**config.mk**
```make
export PLATFORM = ihp-sg13g2
export DESIGN_NAME = cla_seq_ctrl
export DESIGN_NICKNAME = d
export VERILOG_FILES = /design/src/rtl/cla_seq_ctrl.sv
export SDC_FILE = /design/constraint.sdc
export NUM_CORES = 1
export LEC_CHECK = 0
export BUFFER_PORTS_ARGS = -buffer_cell sg13g2_buf_2
export CAP_MARGIN = 20
export CORE_MARGIN = 18
export CORE_UTILIZATION = 49
export CTS_BUF_LIST = sg13g2_buf_16
export CTS_CLUSTER_DIAMETER = 30
export DETAILED_ROUTE_END_ITERATION = 8
export PLACE_DENSITY = 0.8
export SETUP_SLACK_MARGIN = 0.4
export SYNTH_ARGS = -nofsm -noshare
export SYNTH_HDL_FRONTEND = slang
export SYNTH_SLANG_ARGS = --single-unit
```
**constraint.sdc**
```tcl
create_clock -name clk -period 0.9 [get_ports clk]
set_clock_uncertainty 0.15 [all_clocks]
set_input_delay 0.045 -clock clk [delete_from_list [all_inputs] [get_ports clk]]
set_output_delay 0.045 -clock clk [all_outputs]
set_load 0.01 [all_outputs]
```
**src/rtl/cla_seq_ctrl.sv**
```systemverilog
// cla_seq_ctrl: performs WIDTH-bit additions one nibble per cycle on an
// external registered 4-bit CLA slice. The carry from the slice is fed back
// into its Cin. Operands arrive on a valid/ready request handshake, and the
// sum/carry leave on a valid/ready response handshake.
module cla_seq_ctrl #(
  parameter int WIDTH = 16
) (
  input  logic             clk,
  input  logic             rst_n,
  // request side
  input  logic             req_valid,
  output logic             req_ready,
  input  logic [WIDTH-1:0] req_a,
  input  logic [WIDTH-1:0] req_b,
  input  logic             req_cin,
  // response side
  output logic             rsp_valid,
  input  logic             rsp_ready,
  output logic [WIDTH-1:0] rsp_sum,
  output logic             rsp_cout,
  // shared CLA slice
  output logic [3:0]       slice_a,
  output logic [3:0]       slice_b,
  output logic             slice_cin,
  input  logic [3:0]       slice_s,
  input  logic             slice_cout
);

  localparam int NIB = WIDTH / 4;
  // k runs 0..NIB: NIB issue cycles plus one final cycle to collect the
  // last registered nibble returned by the slice.
  localparam int K_W = $clog2(NIB + 1);

  typedef enum logic [1:0] {
    IDLE = 2'd0,
    RUN  = 2'd1,
    DONE = 2'd2
  } state_t;

  state_t           state_q, state_d;
  logic [K_W-1:0]   k_q, k_d;
  logic [WIDTH-1:0] a_q, a_d;
  logic [WIDTH-1:0] b_q, b_d;
  logic             cin_q, cin_d;
  logic [WIDTH-1:0] sum_q, sum_d;
  logic             cout_q, cout_d;

  // Nibble views of the latched operands. They let the issue mux below
  // select a 4-bit group by counter value.
  logic [3:0] a_nib [NIB];
  logic [3:0] b_nib [NIB];

  for (genvar gi = 0; gi < NIB; gi++) begin : g_nib
    assign a_nib[gi] = a_q[4*gi +: 4];
    assign b_nib[gi] = b_q[4*gi +: 4];
  end

  // Next-state, datapath capture and handshake/slice outputs.
  always_comb begin
    state_d   = state_q;
    k_d       = k_q;
    a_d       = a_q;
    b_d       = b_q;
    cin_d     = cin_q;
    sum_d     = sum_q;
    cout_d    = cout_q;
    req_ready = 1'b0;
    rsp_valid = 1'b0;
    slice_a   = 4'd0;
    slice_b   = 4'd0;
    slice_cin = 1'b0;

    case (state_q)
      IDLE: begin
        // Ready is held low while reset is applied, even though the
        // state register already reads IDLE.
        req_ready = rst_n;
        if (req_valid && rst_n) begin
          a_d     = req_a;
          b_d     = req_b;
          cin_d   = req_cin;
          k_d     = '0;
          state_d = RUN;
        end
      end

      RUN: begin
        // Issue nibble k to the slice. Past the last nibble, drive zeros.
        for (int i = 0; i < NIB; i++) begin
          if (k_q == K_W'(i)) begin
            slice_a = a_nib[i];
            slice_b = b_nib[i];
          end
        end

        // The first nibble takes the request's carry. Later nibbles take
        // the slice's registered carry-out from the previous nibble
        // directly. This forward is the combinational critical path.
        if (k_q == '0) begin
          slice_cin = cin_q;
        end else if (k_q < K_W'(NIB)) begin
          slice_cin = slice_cout;
        end

        // The slice result for nibble k-1 is available during cycle k.
        for (int i = 0; i < NIB; i++) begin
          if (k_q == K_W'(i + 1)) begin
            sum_d[4*i +: 4] = slice_s;
          end
        end

        if (k_q == K_W'(NIB)) begin
          cout_d  = slice_cout;
          state_d = DONE;
        end else begin
          k_d = k_q + K_W'(1);
        end
      end

      DONE: begin
        rsp_valid = 1'b1;
        if (rsp_ready) begin
          state_d = IDLE;
        end
      end

      default: begin
        state_d = IDLE;
      end
    endcase
  end

  // State and datapath registers. A synchronous reset discards any
  // in-flight transaction.
  always_ff @(posedge clk) begin
    if (!rst_n) begin
      state_q <= IDLE;
      k_q     <= '0;
      a_q     <= '0;
      b_q     <= '0;
      cin_q   <= 1'b0;
      sum_q   <= '0;
      cout_q  <= 1'b0;
    end else begin
      state_q <= state_d;
      k_q     <= k_d;
      a_q     <= a_d;
      b_q     <= b_d;
      cin_q   <= cin_d;
      sum_q   <= sum_d;
      cout_q  <= cout_d;
    end
  end

  assign rsp_sum  = sum_q;
  assign rsp_cout = cout_q;

endmodule

```
**ihp-sg13g2_excerpts/config.mk**
```make
# Some lines of ihp-sg13g2/config.mk
# A value set with ?= is a default, which the design's own settings replace.
export DONT_USE_CELLS += \
sg13g2_lgcp_1 \
sg13g2_sighold \
sg13g2_slgcp_1 \
sg13g2_dfrbp_2
export IO_PLACER_V ?= Metal2
export IO_PLACER_H ?= Metal3
export CORE_MARGIN ?= 17.5
export PLACE_DENSITY ?= 0.65
export MIN_ROUTING_LAYER    ?= Metal2
export MAX_ROUTING_LAYER    ?= Metal5
```
**ihp-sg13g2_excerpts/tech.lef**
```lef
# Some lines of ihp-sg13g2/lef/sg13g2_tech.lef
LAYER Metal1
  TYPE ROUTING ;
  DIRECTION HORIZONTAL ;
  PITCH 0.42 ;
  WIDTH 0.16 ;
END Metal1
LAYER Metal2
  TYPE ROUTING ;
  DIRECTION VERTICAL ;
  PITCH 0.48 ;
  WIDTH 0.20 ;
END Metal2
LAYER Metal3
  TYPE ROUTING ;
  DIRECTION HORIZONTAL ;
  PITCH 0.42 ;
  WIDTH 0.20 ;
END Metal3
LAYER Metal4
  TYPE ROUTING ;
  DIRECTION VERTICAL ;
  PITCH 0.48 ;
  WIDTH 0.20 ;
END Metal4
LAYER Metal5
  TYPE ROUTING ;
  DIRECTION HORIZONTAL ;
  PITCH 0.42 ;
  WIDTH 0.20 ;
END Metal5
# Some lines of ihp-sg13g2/lef/sg13g2_stdcell.lef
SITE CoreSite
  CLASS CORE ;
  SIZE 0.48 BY 3.78 ;
END CoreSite
```
**ihp-sg13g2_excerpts/setRC.tcl**
```tcl
# Some lines of ihp-sg13g2/setRC.tcl
# Resistance in kohm and capacitance in pF, per um of wire. Final timing uses extracted values instead.
set_layer_rc -layer Metal2 -resistance 2.53519E-03 -capacitance 1.69121E-04
set_layer_rc -layer Metal3 -resistance 1.54329E-03 -capacitance 1.82832E-04
set_layer_rc -layer Metal4 -resistance 6.31424E-04 -capacitance 1.66454E-04
set_layer_rc -layer Metal5 -resistance 6.84051E-04 -capacitance 8.57431E-05
set_wire_rc -signal -resistance 2.07259E-03 -capacitance 1.73072E-04
set_wire_rc -clock -resistance 2.48603E-03 -capacitance 1.44812E-04
```
**ihp-sg13g2_excerpts/cells.lib**
```liberty
/* Excerpt of the cell library that the flow read, with its values unchanged. Cells: for some kinds
   of gate, the type with the most total area after synthesis of the first run. Some cells of the
   worst setup path after synthesis of the first run are included. Delay tables are given for some
   arcs of that path. Other cells, attributes and tables are omitted. */
/* ihp-sg13g2/lib/sg13g2_stdcell_typ_1p20V_25C.lib */
library (sg13g2_stdcell_typ_1p20V_25C) {
  delay_model : table_lookup;
  capacitive_load_unit (1,pf);
  leakage_power_unit : "1pW";
  time_unit : "1ns";
  voltage_unit : "1V";
  input_threshold_pct_fall : 50;
  input_threshold_pct_rise : 50;
  nom_temperature : 25;
  nom_voltage : 1.2;
  output_threshold_pct_fall : 50;
  output_threshold_pct_rise : 50;
  slew_lower_threshold_pct_fall : 20;
  slew_lower_threshold_pct_rise : 20;
  slew_upper_threshold_pct_fall : 80;
  slew_upper_threshold_pct_rise : 80;
  operating_conditions (sg13g2_stdcell_typ_1p20V_25C) {
    process : 1;
    temperature : 25;
    voltage : 1.2;
  }
  lu_table_template (TIMING_DELAY_7x7ds1) {
    variable_1 : input_net_transition;
    variable_2 : total_output_net_capacitance;
  }
  cell (sg13g2_a21oi_1) {
    area : 9.072;
    cell_leakage_power : 114.477;
    pin (Y) {
      direction : "output";
      function : "!((A1*A2)+B1)";
      max_capacitance : 0.3;
    }
    pin (A1) {
      direction : "input";
      capacitance : 0.00301392;
    }
    pin (A2) {
      direction : "input";
      capacitance : 0.00304949;
    }
    pin (B1) {
      direction : "input";
      capacitance : 0.00287829;
    }
  }
  cell (sg13g2_buf_8) {
    area : 23.5872;
    cell_leakage_power : 692.69;
    pin (X) {
      direction : "output";
      function : "A";
      max_capacitance : 2.4;
    }
    pin (A) {
      direction : "input";
      capacitance : 0.00856578;
    }
  }
  cell (sg13g2_dfrbpq_1) {
    area : 48.9888;
    cell_leakage_power : 510.516;
    pin (Q) {
      direction : "output";
      function : "IQ";
      max_capacitance : 0.3;
      timing () {
        related_pin : "CLK";
        timing_sense : non_unate;
        timing_type : rising_edge;
        cell_rise (TIMING_DELAY_7x7ds1) {
          index_1 ("0.0186, 0.0966, 0.174, 0.3294, 0.6408, 1.263, 2.5074");
          index_2 ("0.001, 0.0234, 0.039, 0.0648, 0.108, 0.18, 0.3");
          values ( \
            "0.156312, 0.221556, 0.264872, 0.336742, 0.456284, 0.655461, 0.98727", \
            "0.193883, 0.259702, 0.303134, 0.374646, 0.494267, 0.693571, 1.02603", \
            "0.219552, 0.28525, 0.328671, 0.400172, 0.519756, 0.718981, 1.05283", \
            "0.258003, 0.323679, 0.367198, 0.438686, 0.558207, 0.75734, 1.0894", \
            "0.313349, 0.378983, 0.422406, 0.494019, 0.613563, 0.812697, 1.14462", \
            "0.389671, 0.455303, 0.498808, 0.570266, 0.689911, 0.889149, 1.22102", \
            "0.492522, 0.55849, 0.601935, 0.673454, 0.793027, 0.992345, 1.32417" \
          );
        }
      }
    }
    pin (CLK) {
      direction : "input";
      capacitance : 0.00276968;
    }
    pin (D) {
      direction : "input";
      capacitance : 0.00141962;
    }
    pin (RESET_B) {
      direction : "input";
      capacitance : 0.00508666;
    }
    ff (IQ,IQN) {
      clear : "RESET_B'";
      clocked_on : "CLK";
      next_state : "D";
    }
  }
  cell (sg13g2_nand2_1) {
    area : 7.2576;
    cell_leakage_power : 81.2456;
    pin (Y) {
      direction : "output";
      function : "!(A*B)";
      max_capacitance : 0.3;
    }
    pin (A) {
      direction : "input";
      capacitance : 0.00288593;
    }
    pin (B) {
      direction : "input";
      capacitance : 0.00297812;
    }
  }
  cell (sg13g2_nand3_1) {
    area : 9.072;
    pin (Y) {
      direction : "output";
      function : "!(A*B*C)";
      max_capacitance : 0.3;
      timing () {
        related_pin : "C";
        timing_sense : negative_unate;
        timing_type : combinational;
        cell_rise (TIMING_DELAY_7x7ds1) {
          index_1 ("0.0186, 0.0966, 0.174, 0.3294, 0.6408, 1.263, 2.5074");
          index_2 ("0.001, 0.0234, 0.039, 0.0648, 0.108, 0.18, 0.3");
          values ( \
            "0.0313866, 0.0958941, 0.139441, 0.211636, 0.330721, 0.53022, 0.861751", \
            "0.0617536, 0.139592, 0.184045, 0.255866, 0.375537, 0.575159, 0.906614", \
            "0.0792797, 0.175198, 0.224006, 0.298042, 0.417999, 0.617091, 0.948859", \
            "0.102656, 0.231595, 0.291776, 0.376799, 0.503878, 0.705288, 1.03718", \
            "0.132787, 0.314283, 0.394878, 0.504831, 0.656829, 0.876483, 1.21634", \
            "0.167397, 0.421963, 0.536974, 0.685804, 0.887002, 1.15827, 1.54223", \
            "0.202573, 0.555001, 0.719473, 0.935239, 1.21367, 1.58174, 2.07117" \
          );
        }
      }
    }
    pin (A) {
      direction : "input";
      capacitance : 0.00287977;
    }
    pin (B) {
      direction : "input";
      capacitance : 0.00300949;
    }
    pin (C) {
      direction : "input";
      capacitance : 0.00297917;
    }
  }
  cell (sg13g2_nor2b_2) {
    area : 12.7008;
    pin (Y) {
      direction : "output";
      function : "!(A+!B_N)";
      max_capacitance : 0.6;
      timing () {
        related_pin : "B_N";
        timing_sense : positive_unate;
        timing_type : combinational;
        cell_rise (TIMING_DELAY_7x7ds1) {
          index_1 ("0.0186, 0.0966, 0.174, 0.3294, 0.6408, 1.263, 2.5074");
          index_2 ("0.001, 0.0468, 0.078, 0.1296, 0.216, 0.36, 0.6");
          values ( \
            "0.0785573, 0.213982, 0.30378, 0.452294, 0.700361, 1.11411, 1.80351", \
            "0.116584, 0.252127, 0.34221, 0.490906, 0.739416, 1.15316, 1.84362", \
            "0.14183, 0.278166, 0.368214, 0.51686, 0.765546, 1.17908, 1.86885", \
            "0.178896, 0.316831, 0.406917, 0.555457, 0.803968, 1.21797, 1.90772", \
            "0.230183, 0.372619, 0.462722, 0.611102, 0.859727, 1.27363, 1.96328", \
            "0.299348, 0.451771, 0.541562, 0.690273, 0.938432, 1.35275, 2.04218", \
            "0.39223, 0.563752, 0.653312, 0.801278, 1.05065, 1.46385, 2.15312" \
          );
        }
      }
    }
    pin (A) {
      direction : "input";
      capacitance : 0.00567165;
    }
    pin (B_N) {
      direction : "input";
      capacitance : 0.00268047;
    }
  }
  cell (sg13g2_o21ai_1) {
    area : 9.072;
    cell_leakage_power : 126.64;
    pin (Y) {
      direction : "output";
      function : "!((A1+A2)*B1)";
      max_capacitance : 0.3;
    }
    pin (A1) {
      direction : "input";
      capacitance : 0.00337155;
    }
    pin (A2) {
      direction : "input";
      capacitance : 0.0033406;
    }
    pin (B1) {
      direction : "input";
      capacitance : 0.00320963;
    }
  }
}
```
## Cells and area after synthesis of the first run, for the excerpt's cell types

Instances and area:

| cell type | number | total area (um2) |
|---|---|---|
| dfrbpq_1 | 55 | 2694.4 |
| nand2_1 | 80 | 580.6 |
| a21oi_1 | 53 | 480.8 |
| nand3_1 | 13 | 117.9 |
| o21ai_1 | 12 | 108.9 |
| buf_8 | 4 | 94.3 |
| nor2b_2 | 3 | 38.1 |
| types not in the excerpt (18) | 74 | 736.0 |
| all cells | 294 | 4851.1 |

## Worst setup path after synthesis of the first run, arc by arc

Ideal clock, no wire load.

| start of the path | value |
|---|---|
| path kind | register to register |
| clock arrival at the launching flip-flop | 0.0000 ns |

Arcs:

| cell type | timing arc | edges | input transition (ns) | output load (pF) | arc delay (ns) |
|---|---|---|---|---|---|
| dfrbpq_1 | CLK->Q | rise->rise | 0.0000 | 0.0087 | 0.1698 |
| buf_8 | A->X | rise->rise | 0.0467 | 0.0338 | 0.0824 |
| nor2b_2 | B_N->Y | rise->rise | 0.0314 | 0.0039 | 0.0933 |
| buf_4 | A->X | rise->rise | 0.0483 | 0.0320 | 0.1122 |
| nand3b_1 | C->Y | rise->fall | 0.0495 | 0.0036 | 0.0859 |
| buf_4 | A->X | fall->fall | 0.0635 | 0.0244 | 0.1004 |
| nand3_1 | C->Y | fall->rise | 0.0348 | 0.0033 | 0.0446 |
| o21ai_1 | B1->Y | rise->fall | 0.0460 | 0.0014 | 0.0398 |

| at the end point | value |
|---|---|
| arrival | 0.7283 ns |
| data required time | 0.6278 ns |
| path slack | -0.1004 ns |

==> metrics.md, run 1 <==
| Metric | Value |
|---|---|
| Final Hold Viols | 50 |
| Total Routing Usage GR | 0.08331 |
| Worst Setup SP | k_q[0] |
| WL/cell | between 20 and 25 um |
| #FFs+latches synth | 55 |
| # rows | 26 |
| Metal4 Use GR | 0.006482 |
| Vias | around 2.7k |
| Initial antenna violation count | 0 |
| Leakage power | roughly 200 nW |
| Filler cells | around 370 |
| Status | finished, violations left |
| DIE HEIGHT | around 140 um |
| H-tree depth | 3 |
| CP most frequent cell | buf_2 |
| Fin crit period | ~1.2 ns |
| CTS tree | done |
| Clock latency on the worst-skew pair | approximately 0.16 ns |
| Die ar. | 18360 um2 |
| Dominant cell type by area after synthesis | dfrbpq_1 |
| Fmax | 0.8117 GHz |
| Busiest grt layer | Metal2 |
| Layout area overhead | 59.65% |
| Core Util, Final | 0.7971 |
| Clock tree buffer depth | 2 |
| I/O Pins | 70 |
| Final HPWL DP | just under 8000 um |
| Antenna-violating nets left | 0 |
| Final non-filler cell total | 489 |
| CTS Buf Count | 9 |
| Worst-margin pin slew | 0.1795 ns |
| Iter 0 DRT Violations | ~180 |
| Slowest stage delay, CP | 0.21 ns |
| Final period util | 1.369 |
| Number of I/O port buffers | 69 |
| Initial DRT Pass Iterations | 4 |
| Required time of the worst setup path | 0.70 ns |
| CP endpoint kind | output pin |
| Critical R2R Capture | rsp_sum[15] |
| RSZ-0062 raised after global routing | yes |
| Register area share after synthesis | 0.5554 |
| Critical path class | reg -> out |
| Clock transition at path regs | ~0.03 ns |
| VDD IR-drop max | approximately 0.018 V |
| CP Capture Point | slice_cin |
| Placed Cells | ~450 |
| PD cells | about 800 nW/um2 |
| Ys Warns | 1 |
| Max cap viols | 0 |
| Final net count | 528 |
| First-pass GRT wire length | approximately 17000 um |
| GR Layer Usage Metal2 | 0.2240 |
| R2r startpoint | k_q[0] |
| Initial core utilization | 0.4993 |
| Die width | 135.5 um |
| Largest net degree at the start of global routing | 9 |
| Synth area leaders | dfrbpq_1 56%, nand2_1 12%, a21oi_1 9.9% |
| Worst path arrival time | roughly 1.0 ns |
| CORE AREA | ~10000 um2 |
| Slack of the critical path | -0.3320 ns |
| R2R Setup Slk | -0.31 ns |
| Critical path cell sequence | buf_1 > buf_2 > nor2_2 > buf_2 > mux2_1 > and2_1 > buf_2 |
| Synth top area share | 0.5554 |
| Total Power | 6.212 mW |
| DRT Wirelength | approximately 12000 um |
| Slew Limit Headroom | 0.9284 |
| Most frequent cells in the layout | 76 x buf_2, 55 x tiehi, 44 x a21oi_2, 44 x dfrbpq_1, 42 x nand2_2 |
| # DRC | 0 |
| Crit path max fanout | 7 |
| Worst Hold Class | in -> reg |
| # setup viols final | 65 |
| Most common cell after layout, fill and taps aside | buf_2 |
| Routability cong. | 0.5043 |
| Vias in the first global route | 2684 |
| Metal3 global-route usage | 0.1166 |
| Share of cells above drive strength 1 | 0.4826 |
| # Taps | 0 |
| Hold WS | -0.1000 ns |
| Setup TNS | -13.93 ns |
| CTS sink count | 55 |
| Crit start category | register |
| Synth Cell Area | slightly below 5000 um2 |
| Slowest CP cell | dfrbpq_2 |
| Worst Reg-to-Reg Cells | 9 |
| Syn_area_per_cell | between 15 and 20 um2 |
| Cell variety after synth | 25 |
| Mapped Cells | 294 |
| Max-fanout violation count | 0 |
| Ant diodes | 0 |
| Final slew viol count | 0 |
| Failing checks | hold timing, setup timing |
| Clk root buf | buf_16 |
| Grt ovf | 0 |
| Via density | between 5 and 6 |
cell usage after synthesis:
cell / number
a21oi_1: 53
a22oi_1: 17
and2_1: 3
and3_1: 1
buf_1: 7
buf_2: 7
buf_4: 3
buf_8: 4
dfrbpq_1: 55
inv_1: 3
mux2_1: 1
nand2_1: 80
nand2b_1: 10
nand2b_2: 1
nand3_1: 13
nand3b_1: 1
nor2_1: 5
nor2_2: 2
nor2b_1: 1
nor2b_2: 3
nor3_2: 2
nor4_2: 1
o21ai_1: 12
or2_1: 8
tiehi: 1
per-layer routing:
metal | vias to the layer above | wire length [um]
Metal1 | 1379 | -
Metal2 | 1185 | 6371
Metal3 | 114 | 4716
Metal4 | 0 | 792
Metal5 | - | 0
cells by family (layout without fill, tap and decap cells):
logic type,Yosys count,count (layout),share of synthesized area
AND/OR/NAND/NOR,131,131,0.2244
flip-flops,55,55,0.5554
other,1,55,0.001496
multiplexers,1,1,0.003740
buffers and inverters,24,165,0.05536
AO/OA/AOI/OAI,82,82,0.1596
power breakdown:
part	internal [mW]	total, mW	switching [mW]
Clock	1.47	2.20	0.726
Combinational	0.286	0.571	0.285
Sequential	3.41	3.44	0.0312
Total	5.17	6.21	1.04
how the worst min path moves through the flow:
stage | startpoint | end | cells after the start
CTS | req_a[14] | a_q[14] | 3
detailed placement | req_a[5] | a_q[5] | 3
global route | req_a[6] | a_q[6] | 3
finish | req_a[14] | a_q[14] | 3
global placement | req_a[6] | a_q[6] | 3
floorplan | req_a[12] | a_q[12] | 2
repair_timing:
item | 4_1_cts | 5_1_grt
endpoints found under the hold margin | 51 | 50
setup buffers | 12 | 10
endpoints found under the setup margin | 83 | 83
gates resized for setup | 48 | 52
pin swaps | 28 | 27
sequential cells by signal (all words and copies together) (netlist names):
register / cells
rsp_sum: 16
rsp_cout: 1
a_q: 16
b_q: 16
k_q: 3
state_q: 2
cin_q: 1
area by class of cell:
| cell class | count | area (um2) | area share |
|---|---|---|---|
| inverters | 3 | 16.33 | 0.002108 |
| tie cells | 55 | 399.2 | 0.05153 |
| clock buffers | 9 | 408.2 | 0.05271 |
| clock inverters | 5 | 27.22 | 0.003514 |
| multi-input cells | 214 | 2284 | 0.2949 |
| flip-flops and latches | 55 | 2714 | 0.3504 |
| repair buffers | 148 | 1896 | 0.2448 |
worst max-delay path: cells and delay by family, from the launching register on:
family	cells	cell delay [ns]
flip-flops	1	0.21
buffers and inverters	4	0.34
multiplexers	1	0.15
AND/OR/NAND/NOR	2	0.16
stage by stage:
stage,setup WS [ns],area [um2]
global placement,-0.1292,6496
global route,-0.4110,7746
finish,-0.3320,7746
detailed placement,-0.1551,6496
CTS,-0.3079,7336
floorplan,-0.07686,5525
No activity file was read; power rests on OpenSTA's default activity.
==> inputs of run 2 (changes only) <==
--- a/config.mk
+++ b/config.mk
@@ -13,6 +13,7 @@
 export CTS_CLUSTER_DIAMETER = 30
 export DETAILED_ROUTE_END_ITERATION = 8
 export PLACE_DENSITY = 0.8
+export RECOVER_POWER = 25
 export SETUP_SLACK_MARGIN = 0.4
 export SYNTH_ARGS = -nofsm -noshare
 export SYNTH_HDL_FRONTEND = slang
==> run 2 against run 1 <==
- the flow still finishes with violations (hold timing, setup timing)
- critical endpoint unchanged
- sequential power is essentially flat
- critical path depth did not move
- die area unchanged
- hold slack barely moved
- largest power group unchanged
- largest cell class unchanged
==> metrics.md, run 2 (same netlist as run 1, synthesis figures left out) <==
| Metric | Value |
|---|---|
| Status | finished, violations left |
| Failing checks | hold timing, setup timing |
| Required time of the worst setup path | 0.70 ns (about the same) |
| Clock transition at path regs | 0.03 ns (about the same) |
| Max-fanout violation count | 0 (unchanged) |
| Final net count | 528 (unchanged) |
| Worst path arrival time | 1.04 ns (about the same) |
| Max cap viols | 0 (unchanged) |
| CTS tree | done |
| Crit start category | register |
| Fin crit period | 1.230 ns (-0.001571 ns) |
| RSZ-0062 raised after global routing | yes |
| Via density | 5.462 (-0.26%) |
| Worst Hold Class | in -> reg |
| Crit path max fanout | 7 (unchanged) |
| Number of I/O port buffers | 69 (unchanged) |
| Initial DRT Pass Iterations | 4 (unchanged) |
| Slowest stage delay, CP | 0.21 ns (about the same) |
| Total Routing Usage GR | 0.08331 (unchanged) |
| Final HPWL DP | 7948 um (unchanged) |
| Critical path class | reg -> out |
| # DRC | 0 (unchanged) |
| Critical path cell sequence | buf_1 > buf_2 > nor2_2 > buf_2 > mux2_1 > and2_1 > buf_2 |
| Leakage power | 201.2 nW (about the same) |
| # rows | 26 (unchanged) |
| DRT Wirelength | 11880 um (about the same) |
| Net Sw Power | 1.042 mW (about the same) |
| Initial core utilization | 0.4993 (unchanged) |
| Slew Limit Headroom | 0.9284 (unchanged) |
| Final slew viol count | 0 (unchanged) |
| Ant diodes | 0 (unchanged) |
| Filler cells | 367 (+0.55%) |
| Worst-margin pin slew | 0.1795 ns (-0.0000004768 ns) |
| CP most frequent cell | buf_2 |
| CP endpoint kind | output pin |
| Clock network fraction of total power | 0.354 (about the same) |
| Share of cells above drive strength 1 | 0.4744 (-0.008180) |
| H-tree depth | 3 (unchanged) |
| Routability cong. | 0.5043 (unchanged) |
| Vias in the first global route | 2684 (unchanged) |
| Antenna-violating nets left | 0 (unchanged) |
| Die ar. | 18360 um2 (unchanged) |
| Clock latency on the worst-skew pair | 0.16 ns (about the same) |
| CTS sink count | 55 (unchanged) |
| Iter 0 DRT Violations | 149 (-19%) |
| Pint | 5.170 mW (about the same) |
| First-pass GRT wire length | 16850 um (unchanged) |
| DIE HEIGHT | 135.5 um (unchanged) |
| Sw Ratio | 0.1677 (about the same) |
| Hold WS | -0.09998 ns (+0.00004130 ns) |
| Logic pwr share | 0.092 (about the same) |
| WL/cell | 24.30 um (about the same) |
| CTS Buf Count | 9 (unchanged) |
| Initial antenna violation count | 0 (unchanged) |
| Layout area overhead | 59.50% (about the same) |
| Clk root buf | buf_16 |
| VDD IR-drop max | 0.01759 V (+0.12%) |
| Largest net degree at the start of global routing | 9 (unchanged) |
| Fmax | 0.8127 GHz (+0.13%) |
| I/O Pins | 70 (unchanged) |
| Slowest CP cell | dfrbpq_2 |
| Clock tree buffer depth | 2 (unchanged) |
| # setup viols final | 65 (unchanged) |
| Most common cell after layout, fill and taps aside | buf_2 |
| Final Hold Viols | 50 (unchanged) |
| # Taps | 0 (unchanged) |
| Most frequent cells in the layout | 74 x buf_2, 55 x tiehi, 46 x dfrbpq_1 |
| Slack of the critical path | -0.3304 ns (+0.001571 ns) |
| Vias | 2671 (-0.26%) |
| PD cells | 802.7 nW/um2 (about the same) |
| Final period util | 1.367 (-0.001746) |
| CORE AREA | 9718 um2 (unchanged) |
| Die width | 135.5 um (unchanged) |
| Flop pwr share | 0.554 (about the same) |
| Core Util, Final | 0.7963 (about the same) |
| Grt ovf | 0 (unchanged) |
[run 2: cell types whose count changed in the layout (fill, tap and decap cells not counted)]
cell and change:
buf_1 +2, dfrbpq_2 -2, buf_2 -2, dfrbpq_1 +2
[run 2: path summary, 6_finish.rpt]
check | from | depth (start not counted) | slack [ns] | endpoint
setup reg to reg | k_q[0] | 9 | -0.31 | rsp_sum[15]
setup / recovery | k_q[0] | 7 | -0.33 | slice_cin
hold / removal | req_a[14] | 3 | -0.1 | a_q[14]
hold reg to reg | rsp_sum[1] | 2 | 0.15 | rsp_sum[1]
[run 2: power groups by stage]
stage	Combinational (mW)	Clock [mW]	Sequential, mW
after floorplan	0.247	0	3.46
after global placement	0.416	0	3.46
after detailed placement	0.424	0	3.47
after CTS	0.492	2.20	3.44
after global routing	0.615	2.31	3.45
final	0.570	2.20	3.44
[run 2: timing repair]
| action | CTS | global route |
|---|---|---|
| endpoints found under the hold margin | 51 | 50 |
| setup endpoints to repair | 83 | 83 |
| setup buffers | 12 | 10 |
| pin swaps | 28 | 27 |
| gates resized for setup | 48 | 52 |
[run 2: cell type report]
| class | instances | area (um2) | share of cell area |
|---|---|---|---|
| timing repair buffer | 148 | 1892 | 0.2445 |
| tie | 55 | 399.2 | 0.05158 |
| sequential | 55 | 2711 | 0.3503 |
| clock inverter | 5 | 27.22 | 0.003517 |
| inverter | 3 | 16.33 | 0.002110 |
| clock buffer | 9 | 408.2 | 0.05275 |
| multi-input combinational | 214 | 2284 | 0.2952 |
[run 2: critical path: cells and delay by family, from the launching register on]
| family | cells | cell delay (ns) |
|---|---|---|
| buffers and inverters | 4 | 0.34 |
| and+or+nand+nor | 2 | 0.16 |
| muxes | 1 | 0.15 |
| DFF | 1 | 0.21 |
[run 2: layer usage]
| layer | GRT usage | vias up | wire (um) | share of wire |
|---|---|---|---|---|
| Metal1 | - | 1379 | - | - |
| Metal2 | 0.2240 | 1182 | 6383 | 0.54 |
| Metal3 | 0.1166 | 110 | 4717 | 0.40 |
| Metal4 | 0.006482 | 0 | 780 | 0.066 |
| Metal5 | 0 | - | 0 | 0 |
[run 2: through the flow]
stage               std cells  setup TNS (ns)  total power [mW]  area, um2  setup slack (ns)
floorplan                 348          -1.747             3.705       5525          -0.07686
global placement          453          -4.597             3.881       6496           -0.1292
detailed placement        453          -6.452             3.892       6496           -0.1551
CTS                       479          -9.298             6.133       7336           -0.3079
global route              489          -17.31             6.373       7738           -0.4110
finish                    489          -13.90             6.212       7738           -0.3304
==> inputs of run 3 (changes only) <==
--- a/config.mk
+++ b/config.mk
@@ -12,7 +12,7 @@
 export CTS_BUF_LIST = sg13g2_buf_16
 export CTS_CLUSTER_DIAMETER = 30
 export DETAILED_ROUTE_END_ITERATION = 8
-export PLACE_DENSITY = 0.8
+export PLACE_DENSITY = 0.78
 export RECOVER_POWER = 25
 export SETUP_SLACK_MARGIN = 0.4
 export SYNTH_ARGS = -nofsm -noshare
==> run 3 against run 2 <==
- the run still ends with hold timing, setup timing unresolved
- critical path type unchanged
- critical endpoint is now slice_a[1]
- hold slack better by 0.0019 ns
- sequential share of layout area down 0.45 points
- clock power barely moved
- register-to-register slack gained 0.05 ns
- via count up 4.3%
- combinational power grew 8.1%
- first-iteration DRC count rose by 43%
- setup slack better by 0.0045 ns
- fmax is 0.36% higher
- critical path depth decreased by 1
==> metrics.md, run 3 (same netlist as run 1, synthesis figures left out) <==
| Metric | Value |
|---|---|
| Status | finished, violations left |
| Failing checks | hold timing, setup timing |
| # setup viols final | 65 (unchanged) |
| DIE HEIGHT | 135.5 um (unchanged) |
| Most frequent cells in the layout | 82 x buf_2, 62 x nand2_2, 55 x tiehi |
| R2r startpoint | k_q[1] |
| Critical R2R Capture | rsp_sum[14] |
| Crit path max fanout | 6 (-1) |
| First-pass GRT wire length | 17900 um (+6.2%) |
| Largest net degree at the start of global routing | 9 (unchanged) |
| Grt ovf | 0 (unchanged) |
| CTS tree | done |
| R2R Setup Slk | -0.26 ns (+0.05 ns) |
| Layout area overhead | 61.56% |
| Placed Cells | 454 (+0.22%) |
| # Taps | 0 (unchanged) |
| Die width | 135.5 um (unchanged) |
| CORE AREA | 9718 um2 (unchanged) |
| Slack of the critical path | -0.3259 ns (+0.004473 ns) |
| Initial DRT Pass Iterations | 4 (unchanged) |
| CP most frequent cell | buf_2 |
| Final period util | 1.362 (-0.004970) |
| Critical path cell sequence | nor2b_2 > buf_2 > a22oi_1 > or2_1 > a21oi_2 > buf_2 |
| Share of cells above drive strength 1 | 0.5248 (+0.05036) |
| Final Hold Viols | 50 (unchanged) |
| Hold WS | -0.09810 ns (+0.001877 ns) |
| Final non-filler cell total | 484 (-1.0%) |
| Number of I/O port buffers | 69 (unchanged) |
| Antenna-violating nets left | 0 (unchanged) |
| Die ar. | 18360 um2 (unchanged) |
| Slowest CP cell | dfrbpq_2 |
| Vias | 2787 (+4.3%) |
| Worst Hold Class | in -> reg |
| Slew Limit Headroom | 0.9220 (-0.006363) |
| RSZ-0062 raised after global routing | yes |
| VDD IR-drop max | 0.007323 V (-58%) |
| Worst-margin pin slew | 0.1955 ns (+0.01595 ns) |
| Sw Ratio | 0.1688 (+0.001064) |
| Iter 0 DRT Violations | 213 (+43%) |
| Fmax | 0.8157 GHz (+0.36%) |
| Routability cong. | 0.4909 (-2.7%) |
| Final slew viol count | 0 (unchanged) |
| DRT Wirelength | 12930 um (+8.8%) |
| Slowest stage delay, CP | 0.23 ns (+0.02 ns) |
| Final HPWL DP | 8480 um (+6.7%) |
| Final net count | 523 (-0.95%) |
| Hold endpoint | b_q[5] |
| Via density | 5.758 (+5.4%) |
| Vias in the first global route | 2714 (+1.1%) |
| WL/cell | 26.71 um (+9.9%) |
| Initial antenna violation count | 0 (unchanged) |
| Leakage power | 200.8 nW (-0.18%) |
| Ant diodes | 0 (unchanged) |
| Worst path arrival time | 1.03 ns (about the same) |
| Clock transition at path regs | 0.02 ns (about the same) |
| Initial core utilization | 0.4993 (unchanged) |
| Clock latency on the worst-skew pair | 0.16 ns (about the same) |
| # rows | 26 (unchanged) |
| Most common cell after layout, fill and taps aside | buf_2 |
| Clock network fraction of total power | 0.350 (-0.004) |
| PD cells | 798.4 nW/um2 (-0.54%) |
| Hold Crit Depth | 3 (unchanged) |
| Max cap viols | 0 (unchanged) |
| Hold Path Origin | req_b[5] |
| Required time of the worst setup path | 0.70 ns (about the same) |
| I/O Pins | 70 (unchanged) |
| Worst Reg-to-Reg Cells | 8 (-1) |
| CTS sink count | 55 (unchanged) |
| CP endpoint kind | output pin |
| CTS Buf Count | 9 (unchanged) |
| Total Routing Usage GR | 0.08837 (+0.005066) |
| Logic pwr share | 0.098 (+0.006) |
| Pint | 5.202 mW (+0.62%) |
| Filler cells | 339 (-7.6%) |
| Fin crit period | 1.226 ns (-0.004473 ns) |
| Max-fanout violation count | 0 (unchanged) |
| H-tree depth | 3 (unchanged) |
| Critical path class | reg -> out |
| Clock tree buffer depth | 2 (unchanged) |
| Clk root buf | buf_16 |
| Flop pwr share | 0.552 (-0.002) |
| # DRC | 0 (unchanged) |
| Pre-CTS setup slack | -0.1605 ns (-0.005452 ns) |
| Net Sw Power | 1.056 mW (+1.4%) |
| Crit start category | register |
-- run 3: cell types whose count changed in the layout (fill, tap and decap cells not counted) --
cell,before,now
a21oi_1,9,8
a21oi_2,44,45
buf_1,33,27
nand2_2,42,62
buf_8,29,19
buf_16,13,19
buf_4,8,5
buf_2,74,82
nand2_1,38,18
-- run 3: worst max-delay path, delay by kind of cell (launching register included) --
kind | cells | cell delay [ns]
simple gates | 2 | 0.30
flops | 1 | 0.23
buf+inv | 2 | 0.20
compound gates | 2 | 0.14
-- run 3: cell type report --
type	count	area, um2	area share
clock buffer	9	408.2	0.05208
clock inverter	5	27.22	0.003472
inverter	3	16.33	0.002083
multi-input combinational	214	2362	0.3014
sequential	55	2711	0.3458
tie	55	399.2	0.05093
timing repair buffer	143	1914	0.2442
-- run 3: repair_timing --
item / CTS / global route
endpoints found under the hold margin: 51 / 51
endpoints found under the setup margin: 83 / 83
resized for setup: 70 / 52
setup buffers: 14 / 2
pin swaps: 54 / 40
-- run 3: per-layer routing --
layer	up-vias	wire, um	GRT usage
Metal1	1363	-	-
Metal5	-	0	0
Metal2	1292	7114	0.2486
Metal3	132	4939	0.1197
Metal4	0	872	0.001037
-- run 3: metrics by stage --
step	setup TNS [ns]	utilization	power [mW]	hold slack (ns)	area [um2]
6_report	-13.86	0.8066	6.258	-0.09810	7838
5_1_grt	-17.54	0.8066	6.425	-0.1109	7838
4_1_cts	-11.69	0.7689	6.186	-0.1128	7472
3_5_place_dp	-6.726	0.6684	3.901	0.06349	6496
3_3_place_gp	-5.043	0.6684	3.888	0.06036	6496
2_1_floorplan	-1.747	-	3.705	-0.006132	5525
-- run 3: power by group through the flow --
stage / clock (mW) / combinational (mW) / sequential, mW
finish: 2.19 / 0.616 / 3.45
global route: 2.31 / 0.659 / 3.46
CTS: 2.21 / 0.528 / 3.45
detailed placement: 0 / 0.432 / 3.47
global placement: 0 / 0.423 / 3.47
floorplan: 0 / 0.247 / 3.46
-- run 3: how the worst max path moves through the flow --
stage	from	endpoint	depth (start not counted)
floorplan	state_q[1]	rsp_sum[0]	4
CTS	k_q[0]	slice_a[1]	6
global placement	state_q[0]	rsp_sum[8]	5
detailed placement	k_q[1]	slice_a[1]	6
finish	k_q[0]	slice_a[1]	6
global route	k_q[0]	slice_a[2]	6
